This run uses the IHP SG13G2 PDK with a modified .lib file. The gates' delay, capacitance and power values were changed, so the results differ from those of the original IHP SG13G2. The other PDK files (.lef, .gds, wire RC) are unchanged.

--- src/rtl/viterbi_decoder_param.sv ---
// Parametrised rate-1/2 hard-decision Viterbi decoder with register-exchange survivors.
// Define VITERBI_ERASURE_EN to add the cx_erase port (an erased code bit adds 0 to the branch metric).
module viterbi_decoder_param #(
  parameter int unsigned  K        = 3,
  parameter logic [K-1:0] G0       = 3'b111,
  parameter logic [K-1:0] G1       = 3'b101,
  parameter int unsigned  TB_DEPTH = 15,
  parameter int unsigned  PMW      = 6
) (
  input  logic       clk,
  input  logic       reset,
  input  logic       clear,
  input  logic       cx_valid,
  input  logic [1:0] cx,
`ifdef VITERBI_ERASURE_EN
  input  logic [1:0] cx_erase,
`endif
  output logic       d,
  output logic       d_valid
);

  localparam int unsigned SW = K - 1;
  localparam int unsigned N  = 1 << SW;
  localparam int unsigned CW = $clog2(TB_DEPTH);
  localparam int unsigned PW = TB_DEPTH - 1;

  typedef logic [PMW-1:0] pm_t;
  typedef logic [PW-1:0]  path_t;
  typedef logic [SW-1:0]  st_t;

  localparam pm_t           PM_MAX   = '1;
  localparam logic [CW-1:0] CNT_LAST = CW'(TB_DEPTH - 1);

  pm_t           pm_q   [N];
  pm_t           pm_d   [N];
  path_t         path_q [N];
  path_t         path_d [N];
  logic [CW-1:0] cnt_q, cnt_d;
  logic          d_q, d_d;
  logic          d_valid_q, d_valid_d;

  logic [1:0]          erase_c;
  pm_t                 new_pm   [N];
  logic [TB_DEPTH-1:0] new_path [N];
  pm_t                 min_pm_c;
  st_t                 best_c;

`ifdef VITERBI_ERASURE_EN
  assign erase_c = cx_erase;
`else
  assign erase_c = 2'b00;
`endif

  // Hamming distance between received symbol and the branch label of transition {p, b}.
  function automatic logic [1:0] branch_metric(input st_t p, input logic b,
                                               input logic [1:0] sym, input logic [1:0] era);
    logic [K-1:0] r;
    logic         m0;
    logic         m1;
    r  = {p, b};
    m0 = (sym[0] ^ (^(r & G0))) & ~era[0];
    m1 = (sym[1] ^ (^(r & G1))) & ~era[1];
    return {1'b0, m0} + {1'b0, m1};
  endfunction

  function automatic pm_t sat_add(input pm_t a, input logic [1:0] bm);
    logic [PMW:0] sum;
    sum = {1'b0, a} + (PMW+1)'(bm);
    return sum[PMW] ? PM_MAX : sum[PMW-1:0];
  endfunction

  // Add-compare-select per next state; ties keep the p0 survivor.
  always_comb begin : acs
    st_t ns;
    st_t p0;
    st_t p1;
    pm_t c0;
    pm_t c1;
    ns = '0;
    p0 = '0;
    p1 = '0;
    c0 = '0;
    c1 = '0;
    for (int unsigned s = 0; s < N; s++) begin
      ns = st_t'(s);
      p0 = ns >> 1;
      p1 = p0 | (st_t'(1) << (K - 2));
      c0 = sat_add(pm_q[p0], branch_metric(p0, ns[0], cx, erase_c));
      c1 = sat_add(pm_q[p1], branch_metric(p1, ns[0], cx, erase_c));
      if (c1 < c0) begin
        new_pm[s]   = c1;
        new_path[s] = {path_q[p1], ns[0]};
      end else begin
        new_pm[s]   = c0;
        new_path[s] = {path_q[p0], ns[0]};
      end
    end
  end

  // Minimum new metric and its state, lowest index winning ties.
  always_comb begin : best_state
    min_pm_c = new_pm[0];
    best_c   = '0;
    for (int unsigned s = 1; s < N; s++) begin
      if (new_pm[s] < min_pm_c) begin
        min_pm_c = new_pm[s];
        best_c   = st_t'(s);
      end
    end
  end

  // The survivor MSB only feeds d, so storage keeps TB_DEPTH-1 bits per state.
  always_comb begin : next_state
    pm_d      = pm_q;
    path_d    = path_q;
    cnt_d     = cnt_q;
    d_d       = d_q;
    d_valid_d = 1'b0;
    if (clear) begin
      for (int unsigned s = 0; s < N; s++) begin
        pm_d[s]   = (s == 0) ? pm_t'(0) : PM_MAX;
        path_d[s] = '0;
      end
      cnt_d = '0;
      d_d   = 1'b0;
    end else if (cx_valid) begin
      for (int unsigned s = 0; s < N; s++) begin
        pm_d[s]   = new_pm[s] - min_pm_c;
        path_d[s] = new_path[s][PW-1:0];
      end
      if (cnt_q != CNT_LAST) begin
        cnt_d = cnt_q + CW'(1);
      end else begin
        d_d       = new_path[best_c][TB_DEPTH-1];
        d_valid_d = 1'b1;
      end
    end
  end

  always_ff @(posedge clk or negedge reset) begin
    if (!reset) begin
      for (int unsigned s = 0; s < N; s++) begin
        pm_q[s]   <= (s == 0) ? pm_t'(0) : PM_MAX;
        path_q[s] <= '0;
      end
      cnt_q     <= '0;
      d_q       <= 1'b0;
      d_valid_q <= 1'b0;
    end else begin
      pm_q      <= pm_d;
      path_q    <= path_d;
      cnt_q     <= cnt_d;
      d_q       <= d_d;
      d_valid_q <= d_valid_d;
    end
  end

  assign d       = d_q;
  assign d_valid = d_valid_q;

endmodule

--- config.mk ---
export PLATFORM = ihp-sg13g2
export DESIGN_NAME = viterbi_decoder_param
export DESIGN_NICKNAME = d
export VERILOG_FILES = /design/src/rtl/viterbi_decoder_param.sv
export SDC_FILE = /design/constraint.sdc
export NUM_CORES = 1
export LEC_CHECK = 0
export ABC_AREA = 1
export BUFFER_PORTS_ARGS = -buffer_cell sg13g2_buf_2
export CAP_MARGIN = 20
export CORE_MARGIN = 25
export CORE_UTILIZATION = 40
export DETAILED_ROUTE_END_ITERATION = 10
export GPL_ROUTABILITY_DRIVEN = 1
export GPL_TIMING_DRIVEN = 0
export LIB_FILES = /design/modified/sg13g2_stdcell_typ_1p20V_25C.lib
export PLACE_DENSITY = 0.54
export SYNTH_ARGS = -nofsm -noshare
export SYNTH_HDL_FRONTEND = slang
export SYNTH_SLANG_ARGS = --single-unit
--- constraint.sdc ---
create_clock -name clk -period 6.79 [get_ports clk]
set_input_delay 0.3395 -clock clk [delete_from_list [all_inputs] [get_ports clk]]
set_output_delay 0.3395 -clock clk [all_outputs]
set_load 0.01 [all_outputs]
--- ihp-sg13g2_excerpts/config.mk ---
# From ihp-sg13g2/config.mk (excerpt)
# The design's config.mk overrides what is set with ?=.
export DONT_USE_CELLS += \
sg13g2_lgcp_1 \
sg13g2_sighold \
sg13g2_slgcp_1 \
sg13g2_dfrbp_2
export CORE_MARGIN ?= 17.5
export PLACE_DENSITY ?= 0.65
export MIN_ROUTING_LAYER    ?= Metal2
export MAX_ROUTING_LAYER    ?= Metal5
--- ihp-sg13g2_excerpts/tech.lef ---
# From ihp-sg13g2/lef/sg13g2_tech.lef (excerpt)
LAYER Metal2
  TYPE ROUTING ;
  DIRECTION VERTICAL ;
  PITCH 0.48 ;
  WIDTH 0.20 ;
END Metal2
LAYER Metal3
  TYPE ROUTING ;
  DIRECTION HORIZONTAL ;
  PITCH 0.42 ;
  WIDTH 0.20 ;
END Metal3
LAYER Metal4
  TYPE ROUTING ;
  DIRECTION VERTICAL ;
  PITCH 0.48 ;
  WIDTH 0.20 ;
END Metal4
LAYER Metal5
  TYPE ROUTING ;
  DIRECTION HORIZONTAL ;
  PITCH 0.42 ;
  WIDTH 0.20 ;
END Metal5
# From ihp-sg13g2/lef/sg13g2_stdcell.lef (excerpt)
SITE CoreSite
  CLASS CORE ;
  SIZE 0.48 BY 3.78 ;
END CoreSite
--- ihp-sg13g2_excerpts/setRC.tcl ---
# From ihp-sg13g2/setRC.tcl (excerpt)
# kohm/um and pF/um, for estimates until the routed wires are extracted.
set_layer_rc -layer Metal2 -resistance 2.53519E-03 -capacitance 1.69121E-04
set_layer_rc -layer Metal3 -resistance 1.54329E-03 -capacitance 1.82832E-04
set_layer_rc -layer Metal4 -resistance 6.31424E-04 -capacitance 1.66454E-04
set_layer_rc -layer Metal5 -resistance 6.84051E-04 -capacitance 8.57431E-05
set_wire_rc -signal -resistance 2.07259E-03 -capacitance 1.73072E-04
set_wire_rc -clock -resistance 2.48603E-03 -capacitance 1.44812E-04
--- ihp-sg13g2_excerpts/modified/cells.lib ---
/* modified .lib (not the original values) */
/* Excerpt of the modified library that the flow read. Cells: for some kinds of gate, the type with
   the most total area after synthesis of run 1. It also covers part of the worst setup path after
   layout of run 1. Delay tables are given for some arcs of that path, cut to the rows and columns
   near its slews and loads. Of an arc's conditions, only those that set its delay on the path are
   kept. The other tables are samples, cut to their first index points. Other cells, attributes and
   tables are omitted. */
/* /design/modified/sg13g2_stdcell_typ_1p20V_25C.lib (modified) */
library (sg13g2_stdcell_typ_1p20V_25C) {
  delay_model : table_lookup;
  capacitive_load_unit (1,pf);
  leakage_power_unit : "1pW";
  time_unit : "1ns";
  voltage_unit : "1V";
  input_threshold_pct_fall : 50;
  input_threshold_pct_rise : 50;
  nom_voltage : 1.2;
  output_threshold_pct_fall : 50;
  output_threshold_pct_rise : 50;
  slew_lower_threshold_pct_fall : 20;
  slew_lower_threshold_pct_rise : 20;
  slew_upper_threshold_pct_fall : 80;
  slew_upper_threshold_pct_rise : 80;
  power_lut_template (POWER_7x7ds1) {
    variable_1 : input_transition_time;
    variable_2 : total_output_net_capacitance;
  }
  lu_table_template (TIMING_DELAY_7x7ds1) {
    variable_1 : input_net_transition;
    variable_2 : total_output_net_capacitance;
  }
  power_lut_template (passive_POWER_7x1ds1) {
    variable_1 : input_transition_time;
  }
  cell (sg13g2_a21o_1) {
    area : 12.7008;
    cell_leakage_power : 142.466;
    pin (X) {
      direction : "output";
      function : "((A1*A2)+B1)";
      max_capacitance : 0.3;
    }
    pin (A1) {
      direction : "input";
      capacitance : 0.00334262;
    }
    pin (A2) {
      direction : "input";
      capacitance : 0.00345303;
    }
    pin (B1) {
      direction : "input";
      capacitance : 0.0032369;
    }
  }
  cell (sg13g2_a21oi_2) {
    area : 14.5152;
    pin (Y) {
      direction : "output";
      function : "!((A1*A2)+B1)";
      max_capacitance : 0.6;
      timing () {
        related_pin : "B1";
        timing_sense : negative_unate;
        timing_type : combinational;
        when : "(A1 * !A2)";
        cell_rise (TIMING_DELAY_7x7ds1) {
          index_1 ("0.0186, 0.0966, 0.174");
          index_2 ("0.001, 0.0468");
          values ( \
            "0.052661, 0.232129", \
            "0.0865311, 0.278289", \
            "0.106331, 0.322699" \
          );
        }
      }
    }
    pin (A1) {
      direction : "input";
      capacitance : 0.00715004;
    }
    pin (A2) {
      direction : "input";
      capacitance : 0.00747874;
    }
    pin (B1) {
      direction : "input";
      capacitance : 0.00693734;
    }
  }
  cell (sg13g2_and2_1) {
    area : 9.072;
    cell_leakage_power : 96.327;
    pin (X) {
      direction : "output";
      function : "(A*B)";
      max_capacitance : 0.3;
      timing () {
        related_pin : "A";
        timing_sense : positive_unate;
        timing_type : combinational;
        cell_rise (TIMING_DELAY_7x7ds1) {
          index_1 ("0.0186, 0.0966, 0.174");
          index_2 ("0.001, 0.0234, 0.039");
          values ( \
            "0.0841978, 0.171554, 0.227057", \
            "0.125079, 0.213671, 0.269077", \
            "0.151906, 0.241548, 0.297241" \
          );
        }
      }
    }
    pin (A) {
      direction : "input";
      capacitance : 0.00348331;
    }
    pin (B) {
      direction : "input";
      capacitance : 0.00347448;
    }
  }
  cell (sg13g2_buf_4) {
    area : 14.5152;
    pin (X) {
      direction : "output";
      function : "A";
      max_capacitance : 1.2;
      timing () {
        related_pin : "A";
        timing_sense : positive_unate;
        timing_type : combinational;
        cell_fall (TIMING_DELAY_7x7ds1) {
          index_1 ("0.0186, 0.0966, 0.174");
          index_2 ("0.001, 0.0936");
          values ( \
            "0.118645, 0.240627", \
            "0.189706, 0.313605", \
            "0.236597, 0.36446" \
          );
        }
      }
    }
    pin (A) {
      direction : "input";
      capacitance : 0.00362811;
    }
  }
  cell (sg13g2_buf_8) {
    area : 23.5872;
    cell_leakage_power : 602.64;
    pin (X) {
      direction : "output";
      function : "A";
      max_capacitance : 2.4;
    }
    pin (A) {
      direction : "input";
      capacitance : 0.00839446;
    }
  }
  cell (sg13g2_dfrbpq_1) {
    area : 48.9888;
    cell_leakage_power : 336.941;
    pin (Q) {
      direction : "output";
      function : "IQ";
      max_capacitance : 0.3;
      timing () {
        related_pin : "CLK";
        timing_sense : non_unate;
        timing_type : rising_edge;
        cell_rise (TIMING_DELAY_7x7ds1) {
          index_1 ("0.0186, 0.0966");
          index_2 ("0.001, 0.0234");
          values ( \
            "0.154749, 0.21934", \
            "0.191944, 0.257105" \
          );
        }
      }
    }
    pin (CLK) {
      direction : "input";
      capacitance : 0.00271429;
      internal_power () {
        rise_power (passive_POWER_7x1ds1) {
          index_1 ("0.0186, 0.0966, 0.174");
          values ( \
            "0.00640714, 0.00618309, 0.0061984" \
          );
        }
      }
    }
    pin (D) {
      direction : "input";
      capacitance : 0.00139123;
    }
    pin (RESET_B) {
      direction : "input";
      capacitance : 0.00498493;
    }
    ff (IQ,IQN) {
      clear : "RESET_B'";
      clocked_on : "CLK";
      next_state : "D";
    }
  }
  cell (sg13g2_inv_1) {
    area : 5.4432;
    cell_leakage_power : 40.322;
    pin (Y) {
      direction : "output";
      function : "!(A)";
      max_capacitance : 0.3;
      timing () {
        related_pin : "A";
        timing_sense : negative_unate;
        timing_type : combinational;
        cell_rise (TIMING_DELAY_7x7ds1) {
          index_1 ("0.174, 0.3294");
          index_2 ("0.001, 0.0234");
          values ( \
            "0.0880376, 0.286633", \
            "0.109381, 0.379295" \
          );
        }
      }
    }
    pin (A) {
      direction : "input";
      capacitance : 0.00381371;
    }
  }
  cell (sg13g2_nand2_1) {
    area : 7.2576;
    cell_leakage_power : 90.9951;
    pin (Y) {
      direction : "output";
      function : "!(A*B)";
      max_capacitance : 0.3;
      internal_power () {
        related_pin : "B";
        rise_power (POWER_7x7ds1) {
          index_1 ("0.0186, 0.0966, 0.174");
          index_2 ("0.001, 0.0234, 0.039");
          values ( \
            "0.00101662, 0.00109351, 0.00108065", \
            "0.000937114, 0.00102257, 0.00102527", \
            "0.000997746, 0.000990427, 0.00100977" \
          );
        }
      }
    }
    pin (A) {
      direction : "input";
      capacitance : 0.00282821;
    }
    pin (B) {
      direction : "input";
      capacitance : 0.00291856;
    }
  }
  cell (sg13g2_nand3b_1) {
    area : 12.7008;
    pin (Y) {
      direction : "output";
      function : "!(!A_N*B*C)";
      max_capacitance : 0.3;
      timing () {
        related_pin : "B";
        timing_sense : negative_unate;
        timing_type : combinational;
        cell_fall (TIMING_DELAY_7x7ds1) {
          index_1 ("0.0186, 0.0966");
          index_2 ("0.001, 0.0234");
          values ( \
            "0.0590431, 0.202041", \
            "0.0850793, 0.237236" \
          );
        }
      }
    }
    pin (A_N) {
      direction : "input";
      capacitance : 0.00217811;
    }
    pin (B) {
      direction : "input";
      capacitance : 0.00291363;
    }
    pin (C) {
      direction : "input";
      capacitance : 0.00293004;
    }
  }
  cell (sg13g2_nor2_1) {
    area : 7.2576;
    cell_leakage_power : 43.1202;
    pin (Y) {
      direction : "output";
      function : "!(A+B)";
      max_capacitance : 0.3;
      timing () {
        related_pin : "A";
        timing_sense : negative_unate;
        timing_type : combinational;
        cell_rise (TIMING_DELAY_7x7ds1) {
          index_1 ("0.0186, 0.0966");
          index_2 ("0.001, 0.0234, 0.039");
          values ( \
            "0.0763452, 0.314709, 0.478107", \
            "0.119411, 0.371353, 0.5353" \
          );
        }
      }
    }
    pin (A) {
      direction : "input";
      capacitance : 0.00364882;
    }
    pin (B) {
      direction : "input";
      capacitance : 0.00350287;
    }
  }
  cell (sg13g2_o21ai_1) {
    area : 9.072;
    cell_leakage_power : 120.308;
    pin (Y) {
      direction : "output";
      function : "!((A1+A2)*B1)";
      max_capacitance : 0.3;
      timing () {
        related_pin : "A1";
        timing_sense : negative_unate;
        timing_type : combinational;
        cell_rise (TIMING_DELAY_7x7ds1) {
          index_1 ("0.0186, 0.0966, 0.174");
          index_2 ("0.001, 0.0234, 0.039");
          values ( \
            "0.12633, 0.422655, 0.62556", \
            "0.180208, 0.4839, 0.68734", \
            "0.215241, 0.536316, 0.7405" \
          );
        }
      }
      internal_power () {
        related_pin : "B1";
        rise_power (POWER_7x7ds1) {
          index_1 ("0.0186, 0.0966");
          index_2 ("0.001, 0.0234, 0.039");
          values ( \
            "0.00107021, 0.00139475, 0.00138993", \
            "0.000973288, 0.00124559, 0.00127022" \
          );
        }
      }
    }
    pin (A1) {
      direction : "input";
      capacitance : 0.00350641;
    }
    pin (A2) {
      direction : "input";
      capacitance : 0.00347422;
    }
    pin (B1) {
      direction : "input";
      capacitance : 0.00333802;
    }
  }
  cell (sg13g2_or2_1) {
    area : 9.072;
    cell_leakage_power : 79.2775;
    pin (X) {
      direction : "output";
      function : "(A+B)";
      max_capacitance : 0.3;
      timing () {
        related_pin : "A";
        timing_sense : positive_unate;
        timing_type : combinational;
        cell_rise (TIMING_DELAY_7x7ds1) {
          index_1 ("0.0186, 0.0966");
          index_2 ("0.001, 0.0234, 0.039");
          values ( \
            "0.057494, 0.124788, 0.169089", \
            "0.095401, 0.163229, 0.207584" \
          );
        }
      }
    }
    pin (A) {
      direction : "input";
      capacitance : 0.00308594;
    }
    pin (B) {
      direction : "input";
      capacitance : 0.0028714;
    }
  }
  cell (sg13g2_xnor2_1) {
    area : 14.5152;
    cell_leakage_power : 118.808;
    pin (Y) {
      direction : "output";
      function : "!(A^B)";
      max_capacitance : 0.3;
      timing () {
        related_pin : "A";
        timing_sense : non_unate;
        timing_type : combinational;
        cell_rise (TIMING_DELAY_7x7ds1) {
          index_1 ("0.0186, 0.0966, 0.174");
          index_2 ("0.001, 0.0234, 0.039");
          values ( \
            "0.0571159, 0.195736, 0.290164", \
            "0.0860347, 0.229512, 0.324323", \
            "0.104, 0.258685, 0.354315" \
          );
        }
      }
    }
    pin (A) {
      direction : "input";
      capacitance : 0.00618397;
    }
    pin (B) {
      direction : "input";
      capacitance : 0.00559714;
    }
  }
}
The following results are with the modified .lib, not the original.
# [Yosys cells after proc, flatten, opt, wreduce, memory -nomap -nowiden]
# Index checks and enable logic that the tools add are counted.
[totals] ff_bits=86 inputBits=6
[op_classes] n_addsub=17 bitwise=3 n_reduce_logical=4 order_cmp=8 eq_ne=2 n_mux=38
[ops] op="56-bit 2-to-1 mux" n=2
[ops] op="15-bit 2-to-1 mux" n=6
[ops] op="6-bit 2-to-1 mux" n=15
[ops] op="6-bit by 2-bit adder with 7-bit output" n=8
[ops] op="24-bit 2-to-1 mux" n=2
[ops] op="6-bit less-than comparator" n=7
[ops] op="15-bit binary-select mux with 2-bit select" n=1
[ops] op="6-bit subtractor" n=4
[ops] op="4-bit 2-to-1 mux" n=3
[ops] op="1-bit by 1-bit adder with 2-bit output" n=4
[ops] op="1-bit 2-to-1 mux" n=7
[ops] op="4-bit by 1-bit adder with 4-bit output (second input constant)" n=1
[ops] op="2-bit 2-to-1 mux" n=2
[ops] op="4-bit inequality test (second input constant)" n=1
[ops] op="2-bit AND reduction" n=2
[ops] op="2-bit nonzero test" n=2
[ops] op="3-bit >= comparator (second input constant)" n=1
[ops] op="2-bit NOT with 3-bit output" n=1
[ops] op="2-bit inequality test (second input constant)" n=1
[ops] op="1-bit NOT" n=2

# [Longest topological paths before layout]
# Gate-level depths: netlist of run 1.
[depth] word_depth=19 depth_mapped=58

# [Least setup slack after synthesis of run 1]
# OpenSTA, ideal clock, no wires.
[synth_path] path_type="input to register" startpoint="in cx[1]" endpoint="reg pm_q[11] (netlist name)" required_time_ns=6.672 slack_ns=1.923 t_arrival_ns=4.749 stages=54 setup_ns=0.118 cell_sequence="buf_8 xor2_1 nand3_1 nand2_2 nand2_2 inv_2 nand2_1 nand2_2 inv_2 nand2_2 nand2_1 nor2_2 nand2_2 nand2_2 buf_8 nand2_2 nand2_2 inv_2 [18 not listed] nand2_1 inv_1 nand2_2 nand2_2 nand2_2 nand2_2 buf_8 nand2_1 inv_2 a21oi_2 xnor2_1 nand3_1 nand2_2 nand2_1 nand2_1 nand2_2 nand2_2 nand2_2"
[synth_via] elab_chain_cells=15
[synth_lines] element="start: declaration" line="14" rtl="input logic [1:0] cx,"
[synth_lines] element="1-bit NOT (no source line)"
[synth_lines] element="1-bit by 1-bit adder with 2-bit output" line="63" rtl="return {1'b0, m0} + {1'b0, m1};"
[synth_lines] element="6-bit by 2-bit adder with 7-bit output" line="68" rtl="sum = {1'b0, a} + (PMW+1)'(bm);"
[synth_lines] element="6-bit 2-to-1 mux" line="69" rtl="return sum[PMW] ? PM_MAX : sum[PMW-1:0];"
[synth_lines] element="6-bit less-than comparator" line="90" rtl="if (c1 < c0) begin"
[synth_lines] element="6-bit 2-to-1 mux" line="90"
[synth_lines] element="6-bit less-than comparator" line="105" rtl="if (new_pm[s] < min_pm_c) begin"
[synth_lines] element="6-bit 2-to-1 mux" line="105"
[synth_lines] element="6-bit less-than comparator" line="105"
[synth_lines] element="6-bit 2-to-1 mux" line="105"
[synth_lines] element="6-bit less-than comparator" line="105"
[synth_lines] element="6-bit 2-to-1 mux" line="105"
[synth_lines] element="6-bit subtractor (*)" line="128" rtl="pm_d[s] = new_pm[s] - min_pm_c;"
[synth_lines] element="24-bit 2-to-1 mux (*)" line="126" rtl="end else if (cx_valid) begin"
[synth_lines] element="24-bit 2-to-1 mux (*)" line="119" rtl="if (clear) begin"
[synth_lines] element="end signal: indexed assignment" line="143" rtl="pm_q[s] <= (s == 0) ? pm_t'(0) : PM_MAX;"
[synth_lines] element="end signal: assignment" line="150" rtl="pm_q <= pm_d;"
[synth_lines] element="end: declaration" line="34" rtl="pm_t pm_q [N];"
# Mark *: on every way between the ends. The rest lies on a longest branch, timed or not. The select of a mux whose other input is x is not followed.
# A chain may end at the register's enable or synchronous reset.

# [Worst setup path after layout of run 1]
[layout_path] startpoint="reg pm_q[21] (netlist name)" endpoint="reg pm_q[23] (netlist name)"
[layout_via] elab_chain_cells=13
[layout_lines] element="6-bit by 2-bit adder with 7-bit output" line="68"
[layout_lines] element="6-bit 2-to-1 mux" line="69"
[layout_lines] element="6-bit less-than comparator" line="90"
[layout_lines] element="6-bit 2-to-1 mux" line="90"
[layout_lines] element="6-bit less-than comparator" line="105"
[layout_lines] element="6-bit 2-to-1 mux" line="105"
[layout_lines] element="6-bit less-than comparator" line="105"
[layout_lines] element="6-bit 2-to-1 mux" line="105"
[layout_lines] element="6-bit less-than comparator" line="105"
[layout_lines] element="6-bit 2-to-1 mux" line="105"
[layout_lines] element="6-bit subtractor (*)" line="128"
[layout_lines] element="24-bit 2-to-1 mux (*)" line="126"
[layout_lines] element="24-bit 2-to-1 mux (*)" line="119"
# Marked as above.

# [Cells and area after synthesis of run 1, for the excerpt's cell types]
[synth_cells_by_type] cell="dfrbpq_1" n=80 area_um2=3919.1
[synth_cells_by_type] cell="nand2_1" n=348 area_um2=2525.6
[synth_cells_by_type] cell="o21ai_1" n=104 area_um2=943.5
[synth_cells_by_type] cell="inv_1" n=159 area_um2=865.5
[synth_cells_by_type] cell="xnor2_1" n=17 area_um2=246.8
[synth_cells_by_type] cell="buf_8" n=8 area_um2=188.7
[synth_cells_by_type] cell="a21o_1" n=13 area_um2=165.1
[synth_cells_by_type] cell="nand3b_1" n=5 area_um2=63.5
[synth_cells_by_type] cell="buf_4" n=4 area_um2=58.1
[synth_cells_by_type] cell="or2_1" n=6 area_um2=54.4
[synth_cells_by_type] cell="and2_1" n=4 area_um2=36.3
[synth_cells_by_type] cell="a21oi_2" n=2 area_um2=29.0
[synth_cells_by_type] cell="nor2_1" n=4 area_um2=29.0
[synth_cells_by_type] cell="other types (14)" n=334 area_um2=3186.1
[synth_cells_by_type] cell="all cells" n=1088 area_um2=12310.7

# [Worst setup path after layout of run 1, arc by arc]
# With extracted wires. A load is pins plus wire; the timer also models wire resistance, so a delay can differ from the table's value at that load.
[layout_launch] path_type="register to register" launch_clock_arrival_ns=0.6153
[layout_arcs] cell="dfrbpq_1" pins="CLK -> Q" edges="rise -> rise" wire_delay_in_ns=0.0000 input_slew_ns=0.0659 fanout=1 output_load_pF=0.0031 arc_delay_ns=0.1835 out_arrival_ns=0.7988
[layout_arcs] cell="buf_2" pins="A -> X" edges="rise -> rise" wire_delay_in_ns=0.0000 input_slew_ns=0.0245 fanout=6 output_load_pF=0.0267 arc_delay_ns=0.1866 out_arrival_ns=0.9853
[layout_arcs] cell="nand3_1" pins="A -> Y" edges="rise -> fall" wire_delay_in_ns=0.0002 input_slew_ns=0.1210 fanout=4 output_load_pF=0.0185 arc_delay_ns=0.2040 out_arrival_ns=1.1895
[layout_arcs] cell="inv_1" pins="A -> Y" edges="fall -> rise" wire_delay_in_ns=0.0004 input_slew_ns=0.1899 fanout=1 output_load_pF=0.0033 arc_delay_ns=0.1111 out_arrival_ns=1.3010
[layout_arcs] cell="nand2_1" pins="A -> Y" edges="rise -> fall" wire_delay_in_ns=0.0000 input_slew_ns=0.0915 fanout=2 output_load_pF=0.0127 arc_delay_ns=0.1152 out_arrival_ns=1.4163
[layout_arcs] cell="inv_2" pins="A -> Y" edges="fall -> rise" wire_delay_in_ns=0.0002 input_slew_ns=0.0964 fanout=3 output_load_pF=0.0152 arc_delay_ns=0.1110 out_arrival_ns=1.5274
[layout_arcs] cell="nand2_1" pins="B -> Y" edges="rise -> fall" wire_delay_in_ns=0.0001 input_slew_ns=0.0888 fanout=2 output_load_pF=0.0066 arc_delay_ns=0.0872 out_arrival_ns=1.6147
[layout_arcs] cell="nand2_1" pins="B -> Y" edges="fall -> rise" wire_delay_in_ns=0.0000 input_slew_ns=0.0707 fanout=3 output_load_pF=0.0166 arc_delay_ns=0.1009 out_arrival_ns=1.7156
[layout_arcs] cell="nand2b_1" pins="A_N -> Y" edges="rise -> rise" wire_delay_in_ns=0.0002 input_slew_ns=0.0898 fanout=1 output_load_pF=0.0048 arc_delay_ns=0.0985 out_arrival_ns=1.8144
[layout_arcs] cell="nand3b_1" pins="B -> Y" edges="rise -> fall" wire_delay_in_ns=0.0000 input_slew_ns=0.0475 fanout=1 output_load_pF=0.0046 arc_delay_ns=0.0925 out_arrival_ns=1.9069
[layout_arcs] cell="nand2b_1" pins="B -> Y" edges="fall -> rise" wire_delay_in_ns=0.0001 input_slew_ns=0.0696 fanout=1 output_load_pF=0.0070 arc_delay_ns=0.0667 out_arrival_ns=1.9737
[layout_arcs] cell="nand2b_1" pins="B -> Y" edges="rise -> fall" wire_delay_in_ns=0.0001 input_slew_ns=0.0530 fanout=1 output_load_pF=0.0064 arc_delay_ns=0.0758 out_arrival_ns=2.0496
[layout_arcs] cell="[32 not listed]"
[layout_arcs] cell="buf_8" pins="A -> X" edges="fall -> fall" wire_delay_in_ns=0.0001 input_slew_ns=0.0765 fanout=3 output_load_pF=0.0136 arc_delay_ns=0.1807 out_arrival_ns=5.3640
[layout_arcs] cell="buf_4" pins="A -> X" edges="fall -> fall" wire_delay_in_ns=0.0002 input_slew_ns=0.0430 fanout=8 output_load_pF=0.0420 arc_delay_ns=0.1946 out_arrival_ns=5.5588
[layout_arcs] cell="nand2_1" pins="A -> Y" edges="fall -> rise" wire_delay_in_ns=0.0008 input_slew_ns=0.0872 fanout=1 output_load_pF=0.0082 arc_delay_ns=0.0714 out_arrival_ns=5.6310
[layout_arcs] cell="inv_2" pins="A -> Y" edges="rise -> fall" wire_delay_in_ns=0.0001 input_slew_ns=0.1048 fanout=1 output_load_pF=0.0073 arc_delay_ns=0.0836 out_arrival_ns=5.7147
[layout_arcs] cell="a21oi_2" pins="B1 -> Y" edges="fall -> rise" wire_delay_in_ns=0.0000 input_slew_ns=0.0552 fanout=6 output_load_pF=0.0372 arc_delay_ns=0.2145 out_arrival_ns=5.9292
[layout_arcs] cell="buf_1" pins="A -> X" edges="rise -> rise" wire_delay_in_ns=0.0012 input_slew_ns=0.2432 fanout=1 output_load_pF=0.0040 arc_delay_ns=0.2394 out_arrival_ns=6.1697
[layout_arcs] cell="nand2_1" pins="A -> Y" edges="rise -> fall" wire_delay_in_ns=0.0000 input_slew_ns=0.0660 fanout=2 output_load_pF=0.0123 arc_delay_ns=0.1020 out_arrival_ns=6.2718
[layout_arcs] cell="nand2_1" pins="B -> Y" edges="fall -> rise" wire_delay_in_ns=0.0002 input_slew_ns=0.0931 fanout=1 output_load_pF=0.0037 arc_delay_ns=0.0638 out_arrival_ns=6.3358
[layout_arcs] cell="nand2b_1" pins="B -> Y" edges="rise -> fall" wire_delay_in_ns=0.0000 input_slew_ns=0.0449 fanout=2 output_load_pF=0.0096 arc_delay_ns=0.0879 out_arrival_ns=6.4238
[layout_arcs] cell="nand2_1" pins="A -> Y" edges="fall -> rise" wire_delay_in_ns=0.0001 input_slew_ns=0.0725 fanout=1 output_load_pF=0.0039 arc_delay_ns=0.0499 out_arrival_ns=6.4738
[layout_arcs] cell="nand2b_1" pins="B -> Y" edges="rise -> fall" wire_delay_in_ns=0.0000 input_slew_ns=0.0386 fanout=1 output_load_pF=0.0070 arc_delay_ns=0.0735 out_arrival_ns=6.5473
[layout_arcs] cell="nand2_1" pins="A -> Y" edges="fall -> rise" wire_delay_in_ns=0.0001 input_slew_ns=0.0579 fanout=1 output_load_pF=0.0033 arc_delay_ns=0.0430 out_arrival_ns=6.5904
[layout_capture] t_arrival_ns=6.5904 required_time_ns=7.2926 slack_ns=0.7022

The following results are with the modified .lib, not the original.
==> results of run 1 <==
## synthesized netlist by cell type (all sizes together)
master,instances,share of area [%]
a21o,13,1.3
a21oi,10,0.83
and2,4,0.29
buf,40,3.7
dfrbpq,80,32
inv,177,8.1
nand2,422,27
nand2b,43,3.5
nand3,140,10
nand3b,5,0.52
nand4,15,1.3
nor2,6,0.41
nor3,1,0.074
nor4,1,0.088
o21ai,104,7.7
or2,6,0.44
xnor2,17,2.0
xor2,4,0.47
## logic make-up (layout without fill, tap and decap cells)
logic type,Yosys count,in the layout
buffers and inverters,217,287
AND/OR/NAND/NOR,643,643
AO/OA/AOI/OAI,127,127
flip-flops,80,80
XOR/XNOR,21,21
## how the worst max path moves through the flow
stage,slack [ns],start,cells past startpoint,endpoint
after CTS,0.15,pm_q[8],53,pm_q[11]
after global routing,0.05,pm_q[21],56,pm_q[17]
after detailed placement,-0.39,cx[1],53,pm_q[11]
after floorplan,1.92,cx[1],54,pm_q[11]
after global placement,1.01,cx[1],53,pm_q[11]
final,0.70,pm_q[21],55,pm_q[23]
## sequential cells by signal, summed over array words and instances (netlist names)
register and flops:
cnt_q 4, d 1, path_q 50, d_valid 1, pm_q 24
## repair_timing
action,CTS,global route
resized for setup,2,9
setup buffers,0,6
pin swaps,0,3
setup endpoints to repair,8,16
## area by class of cell
cell class                      instances  area, µm²  area share [%]
Sequential cell                        80       3920            29.1
Clock buffer                           17        749            5.56
Inverter                              177       1000            7.43
Buffer                                 39        450            3.34
Multi-Input combinational cell        791       6930            51.4
Timing Repair Buffer                   54        435            3.23
## routing by layer
layer / wire length, µm / up-vias / global-route usage (%)
Metal5: 0 / - / 0
Metal1: - / 3600 / -
Metal3: 12500 / 91 / 12.0
Metal4: 563 / 0 / 0.120
Metal2: 14500 / 3068 / 17.7
## placed cells by master, fill, tap and decap left out
cell type / n
xnor2_1: 17
xor2_1: 4
inv_2: 18
or2_1: 6
buf_2: 8
dfrbpq_1: 80
nor4_1: 1
a21oi_1: 8
inv_4: 1
buf_8: 9
nand4_1: 15
a21oi_2: 2
o21ai_1: 104
a21o_1: 13
buf_16: 16
nor2_1: 4
nand2_1: 348
nand2_2: 74
nand2b_1: 36
nand3b_1: 5
inv_1: 158
and2_1: 4
nand3_1: 140
buf_1: 68
buf_4: 9
nor3_1: 1
nor2_2: 2
nand2b_2: 7
## stage by stage
step                      hold slack (ns)  TNS (ns)  util [%]
after floorplan                     0.277         0         -
after CTS                          0.0556         0      44.2
final                              0.0913         0      44.4
after global routing               0.0746         0      44.4
after detailed placement            0.299     -3.68      41.7
after global placement              0.294         0      40.6
## worst max-delay path, delay by kind of cell (launching register included)
kind / cells / cell delay (ns)
simple gates: 39 / 3.16
buf+inv: 15 / 2.41
compound gates: 1 / 0.21
flops: 1 / 0.18
==> results by group, run 1 <==
Clock network
  • Clock-pin transition on the worst setup and hold timing paths: 0.07 ns
  • TritonCTS clock tree: built
  • Number of sinks handled by clock tree synthesis: 80
  • Max clock buf depth: 2
  • Clock Tree Root: buf_8
  • Number of buffers created by CTS: 17
  • Worst skew pair latency: 0.63 ns
  • Hold buffers post-CTS: 0
  • H-tree depth: 4

Logic synthesis
  • Compound-Gate Fraction of Synth Area: 9.83%
  • Average size of a mapped cell: 11.3 µm²
  • Distinct cell type count after synthesis: 27
  • Combinational family with the most area after synthesis: simple AND/OR/NAND/NOR gates
  • Post-synthesis share of cell area spent on xor and xnor gates: 2.48%
  • Warnings, synthesis: 1
  • Proportion of synthesized chip area in sequential cells: 31.8%
  • Mux share of post-synthesis cell area: 0%
  • Post-Syn Area: 12300 µm²
  • Cells after synthesis: 1088
  • Post-synthesis sequential element count: 80
  • Post-synthesis share of cell area spent on and, or, nand and nor gates: 44.0%
  • Net count after synthesis: 1094

Route
  • Detailed-route via count: 6759
  • DRC marker count from the first detailed-route iteration: 296
  • Number of iterations in the first detailed-routing pass: 4
  • Vias/cell: 5.84
  • Number of DRC violations after detailed routing: 0
  • Average wire per standard cell: 23.8 µm
  • ANT nets after route: 0
  • Final wirelength: 27500 µm

Placement
  • HPWL after DPL: 22400 µm
  • Final weighted congestion in routability-driven placement: 0.458
  • DP Cell Count: 1136
  • Worst slack after detailed placement: -0.392 ns
  • Instance area at placement: 12700 µm²
  • Input/output buffers: 4

Min path
  • Hold Crit Class: primary input to register
  • Hold EP: d_valid
  • Min-delay src: cx_valid
  • Hold Crit Depth: 3

Run
  • Maximum Capacitance Violations: 0

Finish
  • Syn-to-layout area delta: 9.56%
  • # diodes: 0
  • Non-Filler Cell Area, Final: 13500 µm²
  • Layout cell share with drive strength beyond 1: 12.6%
  • Number of standard cells in the final layout excluding fillers: 1158
  • Number of nets in the layout: 1166
  • Fill cell total of the finished layout: 1999

Global routing
  • Total global routing track utilization: 7.31%
  • Overflow after GRT: 0
  • Antenna violations before repair: 0
  • Number of global-route vias before repair: 6865
  • Largest net degree at the start of global routing: 17
  • Global-route wire length before repair: 43100 µm

Critical path
  • Class of the most critical setup path: register to register
  • CP Max Fanout: 8
  • Arrival @ worst endpoint: 6.59 ns
  • Startpoint of the worst register-to-register path: pm_q[21]
  • Required time worst endpoint: 7.29 ns
  • Slowest library cell on the worst path: buf_4
  • Worst reg2reg path endpoint: pm_q[23]
  • Critical Path End Type: register
  • Kind of start point of the critical path: register
  • Worst setup slack for register-to-register paths: 0.70 ns
  • Dominant cell type by count on the critical path: nand2_2
  • Worst Reg2Reg Path Length in Cells: 55
  • Highest cell delay on the worst timing path: 0.24 ns

Status
  • Violated checks: max-fanout violations
  • Status: complete, but fails checks

STA
  • Peak Freq: 164 MHz
  • Final worst path period share: 89.7%
  • Final Hold Fails: 0
  • Least setup slack across all paths after layout: 0.702 ns
  • Fin Clk Skew: 0.0145 ns
  • Final setup violating endpoints: 0
  • Final critical path time including I/O delays and setup: 6.09 ns
  • Number of pins with negative max-slew slack in the final report: 0
  • Max-fanout violation count: 1
  • Setup repair after global routing missed its margin: no
  • Tightest Pin Transition: 0.658 ns
  • Worst slew slack as a fraction of its limit: 73.8%

Floorplan
  • Chip Width: 225 µm
  • Height of the die: 225 µm
  • Standard-cell rows: 46
  • Area inside the core boundary: 30400 µm²
  • Initial core utilization: 40.5%
  • Well tap count: 0
  • Die outline area: 50800 µm²
  • Count of boundary I/O pins: 8
Power of run 1 is left out: the tool's default activity adds up to more than one toggle a clock period on the data nets, which glitch-free logic cannot reach.
==> inputs of run 2 (changes only) <==
--- a/config.mk
+++ b/config.mk
@@ -9,12 +9,13 @@
 export BUFFER_PORTS_ARGS = -buffer_cell sg13g2_buf_2
 export CAP_MARGIN = 20
 export CORE_MARGIN = 25
-export CORE_UTILIZATION = 40
+export CORE_UTILIZATION = 41
+export CTS_BUF_LIST = sg13g2_buf_16
 export DETAILED_ROUTE_END_ITERATION = 10
 export GPL_ROUTABILITY_DRIVEN = 1
 export GPL_TIMING_DRIVEN = 0
 export LIB_FILES = /design/modified/sg13g2_stdcell_typ_1p20V_25C.lib
-export PLACE_DENSITY = 0.54
+export PLACE_DENSITY = 0.55
 export SYNTH_ARGS = -nofsm -noshare
 export SYNTH_HDL_FRONTEND = slang
 export SYNTH_SLANG_ARGS = --single-unit
The following results are with the modified .lib, not the original.
==> run 2 against run 1 <==
Effect of this change: die area shrank 1.9%; count of clock-buffer cells in the layout unchanged; sequential cell count stayed put; critical endpoint is now pm_q[17]; largest cell class unchanged; routed wire length down 1.5%; the run still ends with max-fanout violations unresolved.
==> results by group, run 2 (synthesis results as in run 1) <==
STA
  • Max-fanout violation count: 1 (unchanged)
  • Tightest Pin Transition: 0.622 ns (-0.0354 ns)
  • Final worst path period share: 91.4% (+1.8 points)
  • Fin Setup TNS: 0 ns (unchanged)
  • Number of pins with negative max-slew slack in the final report: 0 (unchanged)
  • Final setup violating endpoints: 0 (unchanged)
  • Worst slew slack as a fraction of its limit: 75.2% (+1.4 points)
  • Peak Freq: 161 MHz (-1.9%)
  • Final Hold Fails: 0 (unchanged)
  • Fin Clk Skew: 0.00934 ns (-0.00517 ns)
  • Final critical path time including I/O delays and setup: 6.21 ns (+0.120 ns)

Clock network
  • H-tree depth: 4 (unchanged)
  • Number of buffers created by CTS: 17 (unchanged)
  • Max clock buf depth: 2 (unchanged)
  • Clock-pin transition on the worst setup and hold timing paths: 0.06 ns (about the same)
  • Clock Tree Root: buf_16
  • Number of sinks handled by clock tree synthesis: 80 (unchanged)
  • Worst skew pair latency: 0.45 ns (-0.18 ns)
  • Hold buffers post-CTS: 0 (unchanged)
  • TritonCTS clock tree: built

Finish
  • Number of nets in the layout: 1164 (-0.17%)
  • Leading cell types in the layout, fill and taps excluded: nand2_1, inv_1, nand3_1
  • Layout cell share with drive strength beyond 1: 12.6% (+0.022 points)
  • # diodes: 0 (unchanged)
  • Most flops, register: path_q
  • Fill cell total of the finished layout: 1930 (-3.5%)
  • Area of the multi-input gates: 6930 µm² (unchanged)
  • Register area: 3920 µm² (unchanged)
  • Most common library cell in the layout ignoring fill and taps: nand2_1
  • Largest registers: path_q: 50 flops, pm_q: 24 flops, cnt_q: 4 flops
  • Number of flip-flops in the largest register: 50 (unchanged)
  • Syn-to-layout area delta: 9.65% (about the same)

Floorplan
  • Chip Width: 223 µm (-0.96%)
  • Well tap count: 0 (unchanged)
  • Count of boundary I/O pins: 8 (unchanged)
  • Standard-cell rows: 45 (-2.2%)
  • Height of the die: 223 µm (-0.96%)
  • Area inside the core boundary: 29400 µm² (-3.2%)
  • Die outline area: 49900 µm² (-1.9%)
  • Initial core utilization: 41.9% (+1.4 points)

Placement
  • Final weighted congestion in routability-driven placement: 0.442 (-3.4%)
  • HPWL after DPL: 22100 µm (-1.3%)
  • Input/output buffers: 4 (unchanged)

Route
  • Number of DRC violations after detailed routing: 0 (unchanged)
  • Vias/cell: 5.84 (about the same)
  • Number of iterations in the first detailed-routing pass: 4 (unchanged)
  • Detailed-route via count: 6748 (-0.16%)
  • Average wire per standard cell: 23.5 µm (-1.3%)
  • DRC marker count from the first detailed-route iteration: 268 (-9.5%)
  • Final wirelength: 27100 µm (-1.5%)
  • ANT nets after route: 0 (unchanged)

Global routing
  • Largest net degree at the start of global routing: 17 (unchanged)
  • Overflow after GRT: 0 (unchanged)
  • Number of global-route vias before repair: 6809 (-0.82%)
  • Antenna violations before repair: 0 (unchanged)
  • Global-route wire length before repair: 42200 µm (-1.9%)
  • Total global routing track utilization: 7.23% (-0.081 points)

Status
  • Status: complete, but fails checks
  • Violated checks: max-fanout violations

Min path
  • Hold Crit Class: primary input to register

Critical path
  • CP Max Fanout: 8 (unchanged)
  • Kind of start point of the critical path: register
  • Dominant cell type by count on the critical path: nand2_2
  • Slowest library cell on the worst path: buf_8
  • Highest cell delay on the worst timing path: 0.24 ns (about the same)
  • Class of the most critical setup path: register to register
  • Arrival @ worst endpoint: 6.55 ns (-0.04 ns)
  • Required time worst endpoint: 7.13 ns (-0.16 ns)
  • Critical Path End Type: register

Run
  • Maximum Capacitance Violations: 0 (unchanged)
[run 2: layout make-up]
type,instances,share of cell area (%)
clock buffer,17,5.71
inverter,177,7.42
sequential,80,29.0
buffer,40,3.51
multi-input combinational,791,51.4
timing repair buffer,51,2.97
[run 2: metal layers]
metal	wire length, µm	track usage, %	vias up
Metal4	858	0.259	0
Metal3	12300	12.0	112
Metal1	-	-	3606
Metal2	14000	17.3	3030
Metal5	0	0	-
[run 2: repair_timing]
action                                 in CTS  in global routing
endpoints found under the hold margin       0                  0
pin swaps                                   0                  4
gates resized for setup                     1                  8
setup buffers                               0                  3
setup endpoints to repair                   3                 16
[run 2: worst paths after layout]
kind / from / endpoint / slack, ns / cells after the start
worst min register to register: pm_q[15] / pm_q[15] / 0.31 / 2
min in group asynchronous: reset / pm_q[2] / 0.49 / 2
max in group asynchronous: reset / pm_q[17] / 4.68 / 5
worst max register to register: pm_q[21] / pm_q[17] / 0.58 / 57
worst max-delay path: pm_q[21] / pm_q[17] / 0.58 / 57
worst min-delay path: cx_valid / d_valid / 0.28 / 3
[run 2: critical path, delay by kind of cell, from the launching register on]
family / cells / cell delay (ns)
flops: 1 / 0.18
simple gates: 43 / 3.66
buf+inv: 14 / 2.29
[run 2: through the flow]
stage	util, %	instances	setup WS [ns]	instance area, µm²	hold WS (ns)
5_1_grt	45.9	1156	-0.0324	13500	0.258
3_5_place_dp	43.1	1136	-0.403	12700	0.295
2_1_floorplan	-	1088	1.92	12300	0.277
3_3_place_gp	42.0	1092	0.944	12300	0.294
6_report	45.9	1156	0.583	13500	0.280
4_1_cts	45.7	1153	0.124	13400	0.225
Power of run 2 is left out for the same reason.
==> inputs of run 3 (changes only) <==
--- a/config.mk
+++ b/config.mk
@@ -5,10 +5,10 @@
 export SDC_FILE = /design/constraint.sdc
 export NUM_CORES = 1
 export LEC_CHECK = 0
-export ABC_AREA = 1
+export ABC_AREA = 0
 export BUFFER_PORTS_ARGS = -buffer_cell sg13g2_buf_2
 export CAP_MARGIN = 20
-export CORE_MARGIN = 25
+export CORE_MARGIN = 24
 export CORE_UTILIZATION = 41
 export CTS_BUF_LIST = sg13g2_buf_16
 export DETAILED_ROUTE_END_ITERATION = 10
The following results are with the modified .lib, not the original.
==> run 3 against run 2 <==
Effect of this change: core utilization is 4.2 points higher; synthesized cell count is 3.2% higher; via count is 29% higher; the run ends with max-fanout violations, negative setup slack unresolved; largest cell class unchanged; sequential cell count stayed put; setup slack worse by 0.89 ns; hold slack better by 0.053 ns.
==> results by group, run 3 <==
Route
  • Detailed-route via count: 8684 (+29%)
  • Vias/cell: 6.52 (+12%)
  • DRC marker count from the first detailed-route iteration: 544 (+100%)
  • ANT nets after route: 0 (unchanged)
  • Number of DRC violations after detailed routing: 0 (unchanged)
  • Number of iterations in the first detailed-routing pass: 5 (+1)
  • Final wirelength: 38700 µm (+42%)
  • Average wire per standard cell: 29.0 µm (+24%)

Logic synthesis
  • Net count after synthesis: 1129 (+3.2%)
  • Share of the synthesized area in the top cell type: 26.9% (-4.9 points)
  • Predominant post-synthesis flop cell: dfrbpq_1
  • Post-Syn Area: 14600 µm² (+18%)
  • Proportion of synthesized chip area in sequential cells: 26.9% (-4.9 points)
  • Distinct cell type count after synthesis: 39 (+44%)
  • Cell with the most instances after synthesis: nor2_1
  • Most area-consuming cells after synthesis: dfrbpq_1, mux2_1, nor2_1, a21oi_1, nand2_1
  • Leading post-synthesis cells by instance count: nor2_1, a21oi_1, mux2_1, nand2_1, dfrbpq_1
  • Average size of a mapped cell: 13.0 µm² (+15%)
  • Cells after synthesis: 1123 (+3.2%)
  • Warnings, synthesis: 1 (unchanged)
  • Post-synthesis sequential element count: 80 (unchanged)
  • Library cell with the largest summed area after synthesis: dfrbpq_1

Critical path
  • Required time worst endpoint: 7.09 ns (-0.04 ns)
  • Class of the most critical setup path: primary input to register
  • Highest cell delay on the worst timing path: 0.42 ns (+0.18 ns)
  • Slowest library cell on the worst path: a221oi_1
  • Dominant cell type by count on the critical path: a221oi_1
  • Critical Path End Type: register
  • Arrival @ worst endpoint: 7.39 ns (+0.84 ns)
  • Buffers plus inverters on the worst setup path: 11 (-3)
  • Top cell family by delay on the critical path: compound AO/OA/AOI/OAI gates
  • CP Max Fanout: 7 (-1)
  • Kind of start point of the critical path: primary input

Floorplan
  • Initial core utilization: 41.8% (-0.10 points)
  • Well tap count: 0 (unchanged)
  • Height of the die: 236 µm (+5.9%)
  • Area inside the core boundary: 34900 µm² (+19%)
  • Count of boundary I/O pins: 8 (unchanged)
  • Chip Width: 236 µm (+5.9%)
  • Standard-cell rows: 49 (+8.9%)
  • Die outline area: 55900 µm² (+12%)

Clock network
  • Clock-pin transition on the worst setup and hold timing paths: 0.05 ns (about the same)
  • Max clock buf depth: 2 (unchanged)
  • Clock Tree Root: buf_16
  • Number of buffers created by CTS: 17 (unchanged)
  • Number of sinks handled by clock tree synthesis: 80 (unchanged)
  • Worst skew pair latency: 0.45 ns (about the same)
  • TritonCTS clock tree: built
  • H-tree depth: 4 (unchanged)

STA
  • Fin Clk Skew: 0.00630 ns (-0.00304 ns)
  • Peak Freq: 141 MHz (-13%)
  • Setup repair after global routing missed its margin: yes
  • Final critical path time including I/O delays and setup: 7.10 ns (+0.889 ns)
  • Least setup slack across all paths after layout: -0.306 ns (-0.889 ns)
  • Final setup violating endpoints: 15 (+15)
  • Worst slew slack as a fraction of its limit: 71.7% (-3.5 points)
  • Max-fanout violation count: 1 (unchanged)
  • Fin Setup TNS: -2.91 ns (-2.91 ns)
  • Number of pins with negative max-slew slack in the final report: 0 (unchanged)
  • Tightest Pin Transition: 0.709 ns (+0.0873 ns)
  • Final worst path period share: 105% (+13 points)
  • Final Hold Fails: 0 (unchanged)

Global routing
  • Global-route wire length before repair: 57900 µm (+37%)
  • Overflow after GRT: 0 (unchanged)
  • Global routing Metal3 resource utilization: 14.7% (+2.8 points)
  • Largest net degree at the start of global routing: 17 (unchanged)
  • Antenna violations before repair: 0 (unchanged)
  • Grt peak-use layer: Metal2
  • Total global routing track utilization: 9.10% (+1.9 points)
  • Metal2 Resource Use GR: 22.2% (+4.9 points)
  • Number of global-route vias before repair: 8598 (+26%)
  • Metal4 Use GR: 0.291% (+0.032 points)

Status
  • Violated checks: max-fanout violations, negative setup slack
  • Status: complete, but fails checks

Finish
  • Layout cell share with drive strength beyond 1: 14.6% (+1.9 points)
  • Largest registers: path_q: 50 flops, pm_q: 24 flops, cnt_q: 4 flops
  • Syn-to-layout area delta: 19.9%
  • Most common library cell in the layout ignoring fill and taps: buf_1
  • Non-Filler Cell Area, Final: 17500 µm² (+29%)
  • Most flops, register: path_q
  • # diodes: 0 (unchanged)
  • Number of nets in the layout: 1339 (+15%)
  • Leading cell types in the layout, fill and taps excluded: buf_1, nor2_1, nand2_1
  • Number of flip-flops in the largest register: 50 (unchanged)

Run
  • Maximum Capacitance Violations: 0 (unchanged)

Placement
  • HPWL after DPL: 29400 µm (+33%)
  • Instance area at placement: 15000 µm² (+19%)
  • Input/output buffers: 4 (unchanged)
  • Final weighted congestion in routability-driven placement: 0.447 (+1.0%)

Min path
  • Hold Crit Class: register to register
==> run 3: area by class of cell <==
type | count | area, µm²
fill | 2151 | 17400
multi-input combinational | 900 | 9540
sequential | 80 | 3920
timing repair buffer | 205 | 1980
buffer | 83 | 992
clock buffer | 17 | 771
inverter | 46 | 256
==> run 3: kinds of logic (layout without fill, tap and decap cells) <==
| family | Yosys count | count (layout) | synth area share [%] |
|---|---|---|---|
| DFF | 80 | 80 | 26.9 |
| muxes | 90 | 90 | 11.2 |
| xor gates and xnor gates | 41 | 41 | 4.09 |
| buffers and inverters | 143 | 351 | 9.15 |
| AOI/OAI and AO/OA | 250 | 250 | 18.2 |
| and+or+nand+nor | 519 | 519 | 30.4 |
==> run 3: routing by layer <==
| layer | vias up | share of wire [%] | wire length, µm |
|---|---|---|---|
| Metal1 | 4357 | - | - |
| Metal2 | 4074 | 52 | 20000 |
| Metal3 | 253 | 44 | 17000 |
| Metal4 | 0 | 4.3 | 1680 |
| Metal5 | - | 0 | 0 |
==> run 3: worst reg2reg max path, delay by kind of cell, from the launching register on <==
kind            cells  stage delay [ns]
compound gates     13             3.34
flops               1             0.18
buf+inv             7             1.55
simple gates        9             1.83
==> run 3: metrics by stage <==
step,hold WS (ns),worst slack [ns],utilization (%),cells
after floorplan,0.296,0.0732,-,1123
after global placement,0.314,-1.15,41.9,1127
after detailed placement,0.321,-3.14,43.1,1187
after CTS,0.338,-0.215,49.1,1300
after global routing,0.349,-0.688,50.1,1331
final,0.333,-0.306,50.1,1331
==> run 3: repair_timing <==
action                     CTS  global route
setup endpoints to repair   25            25
setup buffers              108            48
gates resized for setup     93            46
gates cloned                 0             0
hold endpoints to repair     0             0
pin swaps                   52            56
hold buffers                 0             0
==> run 3: worst paths after layout <==
| kind | slack, ns | startpoint | to | cells after the start |
|---|---|---|---|---|
| max in group asynchronous | 5.35 | reset | path_q[17] | 4 |
| min | 0.33 | d | d | 2 |
| min in group asynchronous | 0.67 | reset | pm_q[8] | 2 |
| max | -0.31 | cx[1] | pm_q[10] | 33 |
| max reg2reg | -0.24 | pm_q[17] | pm_q[10] | 29 |
| min reg2reg | 0.33 | d | d | 2 |
Power of run 3 is left out for the same reason.
